==> src/rtl/branch_ext.sv <==
// B/BL offset extender: combinational byte offset, plus one registered stage with branch target.
// Latency: out is 0 cycles, out_q/target/out_valid are 1 cycle; no backpressure, one input per cycle.
module branch_ext #(
   parameter logic [31:0] PC_BIAS = 32'd8
) (
   input  logic        clk,
   input  logic        reset,
   input  logic [23:0] ofst,
   input  logic [31:0] pc,
   input  logic        in_valid,
   output logic [31:0] out,
   output logic [31:0] out_q,
   output logic [31:0] target,
   output logic        out_valid
);

   logic [31:0] offset_d, offset_q;
   logic [31:0] target_d, target_q;
   logic        valid_d, valid_q;

   assign out = {{6{ofst[23]}}, ofst, 2'b00};

   always_comb begin
      offset_d = offset_q;
      target_d = target_q;
      valid_d  = 1'b0;
      if (in_valid) begin
         offset_d = out;
         // Plain 32-bit add wraps silently, which matches two's-complement offsets.
         target_d = pc + PC_BIAS + out;
         valid_d  = 1'b1;
      end
   end

   always_ff @(posedge clk) begin
      if (reset) begin
         offset_q <= 32'h0;
         target_q <= 32'h0;
         valid_q  <= 1'b0;
      end else begin
         offset_q <= offset_d;
         target_q <= target_d;
         valid_q  <= valid_d;
      end
   end

   assign out_q     = offset_q;
   assign target    = target_q;
   assign out_valid = valid_q;

endmodule

==> config.mk <==
export PLATFORM = asap7
export DESIGN_NAME = branch_ext
export DESIGN_NICKNAME = d
export VERILOG_FILES = /design/src/rtl/branch_ext.sv
export SDC_FILE = /design/constraint.sdc
export NUM_CORES = 1
export LEC_CHECK = 0
export BUFFER_PORTS_ARGS = -buffer_cell BUFx3_ASAP7_75t_R
export CAP_MARGIN = 20
export CORE_MARGIN = 1.5
export CORE_UTILIZATION = 40
export CORNER = BC
export DETAILED_ROUTE_END_ITERATION = 6
export GPL_TIMING_DRIVEN = 0
export SYNTH_ARGS = -nofsm -noshare
export SYNTH_HDL_FRONTEND = slang
export SYNTH_SLANG_ARGS = --single-unit
export TNS_END_PERCENT = 50
==> constraint.sdc <==
# times in ps, capacitances in fF
create_clock -name clk -period 340 [get_ports clk]
set_input_delay 68 -clock clk [delete_from_list [all_inputs] [get_ports clk]]
set_output_delay 68 -clock clk [all_outputs]
set_load 3 [all_outputs]
==> flow_summary.json, run 1 <==
{
  "grt_max_degree": 11,
  "worst_pin_slew_ps": 48.6,
  "reg2reg_depth": 3,
  "final_antenna_net_count": 0,
  "cts_buffers": 9,
  "final_common_cell": "BUFx3",
  "wl_per_cell_um": 2.02,
  "overflow": 0,
  "pin_count": 156,
  "post_cts_resized": 0,
  "postCtsHoldBufs": 0,
  "reg2reg_from": "target[27]$_SDFFE_PP0P_",
  "yosys.cell_types.count": 34,
  "drc_errors": 0,
  "hold_path_depth": 2,
  "cts_tree": "built",
  "globalplace.congestion": 0.552,
  "vdd_drop_max_mv": 3.89,
  "final.min_clock_period_ps": 304,
  "grt_use_total_pct": 7.91,
  "drtPass1Iterations": 4,
  "syn_to_final_growth_pct": 25.7,
  "rows": 48,
  "slew_violations": 0,
  "nets": 838,
  "slew-limit-headroom_pct": 84.8,
  "hold_violations": 0,
  "layout_common_cells": "150 x BUFx3, 79 x INVx1, 66 x OA211x2",
  "dieHeight_um": 16.3,
  "finalSetupViolCount": 0,
  "grt_pass1_wl_um": 2700,
  "fillers": 948,
  "netlist_area_um2": 71.0,
  "endpoint_kind": "flip-flop",
  "grt_setup_unrepaired": "no",
  "clk_latency_ps": 46,
  "timing.hold.ws_ps": 38.9,
  "required_ps": 384,
  "reg2reg_to": "target[27]$_SDFFE_PP0P_",
  "n_antenna_cell": 0,
  "synthFlopType": "DFFHQNx1",
  "worst_setup_path_start_kind": "primary input",
  "grt_pass1_vias": 5425,
  "start_util_pct": 41.2,
  "die_w_um": 16.3,
  "hp-start": "pc[1]",
  "postCtsSetupRepairBufs": 0,
  "drive_gt1_share_pct": 56.7,
  "h-tree-depth": 3,
  "wirelength_um": 1770,
  "root_buffer": "BUFx4",
  "fmax_mhz": 3290,
  "clkTransAtPathRegs_ps": 16,
  "seq_area_frac_synth_pct": 23.4,
  "port_buffers": 149,
  "power.total_mw": 0.997,
  "synthCells": 613,
  "critPathMaxFanout": 5,
  "worstSetupPathType": "primary input to flip-flop",
  "clockBufferDepth": 2,
  "status": "finished, final reports clean",
  "skew_ps": 0,
  "hp-class": "primary input to flip-flop",
  "syn_avg_cell_area_um2": 0.116,
  "arrival_ps": 348,
  "synthArstFlopShare_pct": 0,
  "viasPerCell": 6.69,
  "hpwl_um": 1480,
  "cellPowerDensity_nw_per_um2": 11200,
  "core_um2": 172,
  "dieArea_um2": 266,
  "clock-sinks": 57,
  "vias": 5867,
  "maxCapViolCount": 0,
  "power_leakage_nw": 61.5,
  "synth_seq_cells": 57,
  "first_iter_violations": 57,
  "reg2reg_slack_ps": 247,
  "utilization_pct": 51.9,
  "holdPathEnd": "target[1]$_SDFFE_PP0P_",
  "min_period_over_period_pct": 89.4,
  "yosysWarnings": 1
}
-- per-layer routing --
metal  track usage (%)  routed length, µm  part of all wire, %  up-vias
M2                17.3                703                   40     3091
M3                15.1                796                   45      311
M4                2.86                154                  8.7       94
M7                   0                  0                    0        -
M5                3.34                115                  6.5        0
M1                   -                  -                    -     2371
M6                   0                  0                    0        0
-- cells in the mapped netlist (2+ instances only) --
cell type	n	share of area [%]
AO221x1	3	0.62
DFFHQNx1	57	23
FAx1	3	0.86
OAI21x1	8	1.3
AO32x1	10	1.6
OA21x2	20	2.9
AOI211x1	5	1.2
INVx1	79	4.9
AO21x1	38	4.7
OA22x2	3	0.62
AND5x1	2	0.33
OA211x2	66	11
AND2x2	43	5.3
XOR2x2	42	9.5
BUFx2	59	6.1
NAND3x1	2	0.45
NAND2x1	54	6.7
OR3x1	16	2.0
NOR2x1	12	1.5
XNOR2x2	21	4.7
OA31x2	2	0.62
AO31x2	2	0.66
OR2x2	13	1.6
OR4x1	4	0.57
AOI21x1	2	0.33
AND3x1	22	2.7
XNOR2x1	2	0.49
AND4x1	15	2.2
MAJx2	3	0.55
-- metrics by stage --
| stage | cell area, µm² | setup TNS [ps] | instances | setup WS (ps) |
|---|---|---|---|---|
| 2_1_floorplan | 71.1 | 0 | 616 | 19.1 |
| 3_5_place_dp | 87.0 | -45.6 | 861 | -14.7 |
| 3_3_place_gp | 87.0 | -34.6 | 861 | -12.0 |
| 4_1_cts | 89.3 | 0 | 877 | 41.1 |
| 6_report | 89.3 | 0 | 877 | 36.1 |
| 5_1_grt | 89.3 | 0 | 877 | 34.4 |
-- registers in the layout, summed over array words and instances, names as in the netlist --
signal and cells:
out_valid 1, target 32, out_q 24
-- cell type report --
cell class                 count  area (µm²)  area share (%)
buffer                        60        4.39            4.92
clock buffer                  14        2.17            2.43
clock inverter                 2       0.146           0.163
inverter                      79        3.46            3.87
multi-input combinational    416        46.5            52.1
sequential                    57        16.6            18.6
tap                           96        2.80            3.14
tie                            4       0.175           0.196
timing repair buffer         149        13.0            14.6
-- power breakdown --
group | internal, mW | switching, mW | total, mW
Sequential | 0.281 | 0.0135 | 0.294
Combinational | 0.229 | 0.199 | 0.428
Clock | 0.171 | 0.104 | 0.275
-- kinds of logic (layout without fill, tap and decap cells) --
family          after synthesis  count (layout)  share of synthesized area (%)
flops                        57              57                           23.4
other cells                   1               4                         0.0616
xor+xnor                     65              65                           14.7
compound gates              162             162                           26.1
buf+inv                     139             304                           11.0
fa+ha+maj                     6               6                           1.42
simple gates                183             183                           23.2
-- worst max-delay path by stage --
| stage | cells past startpoint | startpoint | to |
|---|---|---|---|
| 2_1_floorplan | 10 | ofst[3] | target[17]$_SDFFE_PP0P_ |
| 3_3_place_gp | 11 | ofst[3] | target[17]$_SDFFE_PP0P_ |
| 3_5_place_dp | 11 | ofst[3] | target[17]$_SDFFE_PP0P_ |
| 4_1_cts | 11 | ofst[3] | target[17]$_SDFFE_PP0P_ |
| 5_1_grt | 11 | ofst[3] | target[27]$_SDFFE_PP0P_ |
| 6_report | 11 | ofst[3] | target[17]$_SDFFE_PP0P_ |
-- worst max-delay path, stage by stage --
cell	delay, ps
BUFx3	12
AND2x2	17
FAx1	43
INVx1	16
OA211x2	33
OA211x2	31
OA211x2	31
OA211x2	28
OR3x1	21
AO21x1	16
OA211x2	27
Note: power is estimated with default switching activity, not from simulation.
==> run 2: changes to the inputs <==
--- a/config.mk
+++ b/config.mk
@@ -8,7 +8,7 @@
 export BUFFER_PORTS_ARGS = -buffer_cell BUFx3_ASAP7_75t_R
 export CAP_MARGIN = 20
 export CORE_MARGIN = 1.5
-export CORE_UTILIZATION = 40
+export CORE_UTILIZATION = 33
 export CORNER = BC
 export DETAILED_ROUTE_END_ITERATION = 6
 export GPL_TIMING_DRIVEN = 0
==> flow_summary.json, run 2 (synthesis gave the netlist of run 1 again) <==
{
  "root_buffer": "BUFx4",
  "grt_pass1_wl_um": 2670,
  "arrival_ps": 337,
  "overflow": 0,
  "reg2reg_slack_ps": 248,
  "vias": 5880,
  "drc_errors": 0,
  "status": "finished, final reports clean",
  "hp-class": "primary input to flip-flop",
  "final_common_cell": "BUFx3",
  "postCtsHoldBufs": 0,
  "layout_common_cells": "150 x BUFx3, 79 x INVx1, 66 x OA211x2",
  "fillers": 1194,
  "slew-limit-headroom_pct": 84.4,
  "slew_violations": 0,
  "power.total_mw": 0.943,
  "min_period_over_period_pct": 88.2,
  "wirelength_um": 1780,
  "crit_path_max_incr_delay_ps": 44,
  "skew_ps": 0,
  "grt_max_degree": 11,
  "power_leakage_nw": 60.9,
  "fin_area_um2": 89.0,
  "placed_cell_area_um2": 87.3,
  "required_ps": 377,
  "pin_count": 156,
  "postCtsSetupRepairBufs": 0,
  "finalSetupViolCount": 0,
  "hold_violations": 0,
  "wl_m3_um": 768,
  "cellPowerDensity_nw_per_um2": 10600,
  "clkTransAtPathRegs_ps": 15,
  "worst_setup_path_start_kind": "primary input",
  "clockBufferDepth": 2,
  "port_buffers": 149,
  "regArea_um2": 16.6,
  "hpwl_um": 1460,
  "grt_use_total_pct": 6.83,
  "final_antenna_net_count": 0,
  "cpMaxStageDelayCell": "FAx1",
  "path_common_cell": "OA211x2",
  "cts_tree": "built",
  "final.min_clock_period_ps": 300,
  "grt_pass1_vias": 5305,
  "dieArea_um2": 312,
  "cp_cell_sequence": "BUFx3 -> AND2x2 -> FAx1 -> INVx1 -> OA211x2 -> OA211x2 -> OA211x2 -> AND3x1 -> OR3x1 -> NAND2x1 -> AND4x1",
  "core_um2": 209,
  "dieHeight_um": 17.7,
  "endpoint_kind": "flip-flop",
  "largest_register_ffs": 32,
  "drive_gt1_share_pct": 56.7,
  "n_antenna_cell": 0,
  "nets": 838,
  "worst_pin_slew_ps": 50.0,
  "wl_m4_um": 154,
  "cts_buffers": 9,
  "fmax_mhz": 3330,
  "rows": 53,
  "wl_per_cell_um": 2.01,
  "viasPerCell": 6.64,
  "start_util_pct": 33.9,
  "die_w_um": 17.7,
  "first_iter_violations": 116,
  "worstSetupPathType": "primary input to flip-flop",
  "wl_m2_um": 740,
  "maxCapViolCount": 0,
  "h-tree-depth": 3,
  "syn_to_final_growth_pct": 25.4,
  "critPathMaxFanout": 5,
  "clk_latency_ps": 46,
  "grt_setup_unrepaired": "no",
  "multiInputGateArea_um2": 46.5,
  "post_cts_resized": 0,
  "vdd_drop_max_mv": 2.41,
  "globalplace.congestion": 0.563,
  "drtPass1Iterations": 3,
  "clock-sinks": 57
}
==> run 2: changes by cell type in the layout (fill, tap and decap cells not counted) <==
| cell | before | now |
|---|---|---|
| BUFx4f | 0 | 2 |
| BUFx2 | 61 | 60 |
| INVx3 | 2 | 1 |
| BUFx24 | 2 | 0 |
| BUFx12 | 1 | 2 |
==> run 2: path summary, 6_finish.rpt <==
kind	startpoint	cells after the start	endpoint
max	ofst[3]	11	target[27]$_SDFFE_PP0P_
min reg2reg	target[24]$_SDFFE_PP0P_	2	target[24]$_SDFFE_PP0P_
min	pc[0]	2	target[0]$_SDFFE_PP0P_
max reg2reg	target[27]$_SDFFE_PP0P_	3	target[27]$_SDFFE_PP0P_
==> run 2: report_power, final <==
group	switching [mW]	internal, mW	leakage [nW]
clock	0.101	0.122	1.41
combinational	0.197	0.229	50.3
sequential	0.0134	0.281	9.13
total	0.312	0.631	60.9
==> run 2: worst max-delay path: cells and delay by family <==
kind                       cells  cell delay [ps]
AOI/OAI and AO/OA              3               93
adders and majority gates      1               44
buffers and inverters          2               28
and+or+nand+nor                5              101
==> run 2: final cells by class <==
| class | count | area share, % |
|---|---|---|
| buffer | 60 | 4.93 |
| clock buffer | 14 | 1.90 |
| clock inverter | 1 | 0.0819 |
| inverter | 79 | 3.88 |
| multi-input combinational | 416 | 52.2 |
| sequential | 57 | 18.7 |
| tap | 106 | 3.47 |
| tie | 4 | 0.197 |
| timing repair buffer | 149 | 14.6 |
==> run 2: per-stage QoR <==
step                      setup TNS (ps)  utilization [%]  setup slack [ps]  cells  hold slack [ps]
after floorplan                        0                -              19.1    616             43.8
after global placement             -36.7             41.7             -10.6    871             45.3
after detailed placement           -39.8             41.7             -11.3    871             46.1
after CTS                              0             42.5              43.9    886             37.6
after global routing                   0             42.5              36.5    886             36.6
final                                  0             42.5              40.1    886             39.8
==> run 2: routing by layer <==
layer / part of all wire, % / up-vias / track usage [%]
M7: 0 / - / 0
M6: 0 / 0 / 0
M5: 6.4 / 0 / 3.21
M4: 8.7 / 102 / 2.41
M3: 43 / 297 / 12.2
M2: 42 / 3111 / 15.8
M1: - / 2370 / -
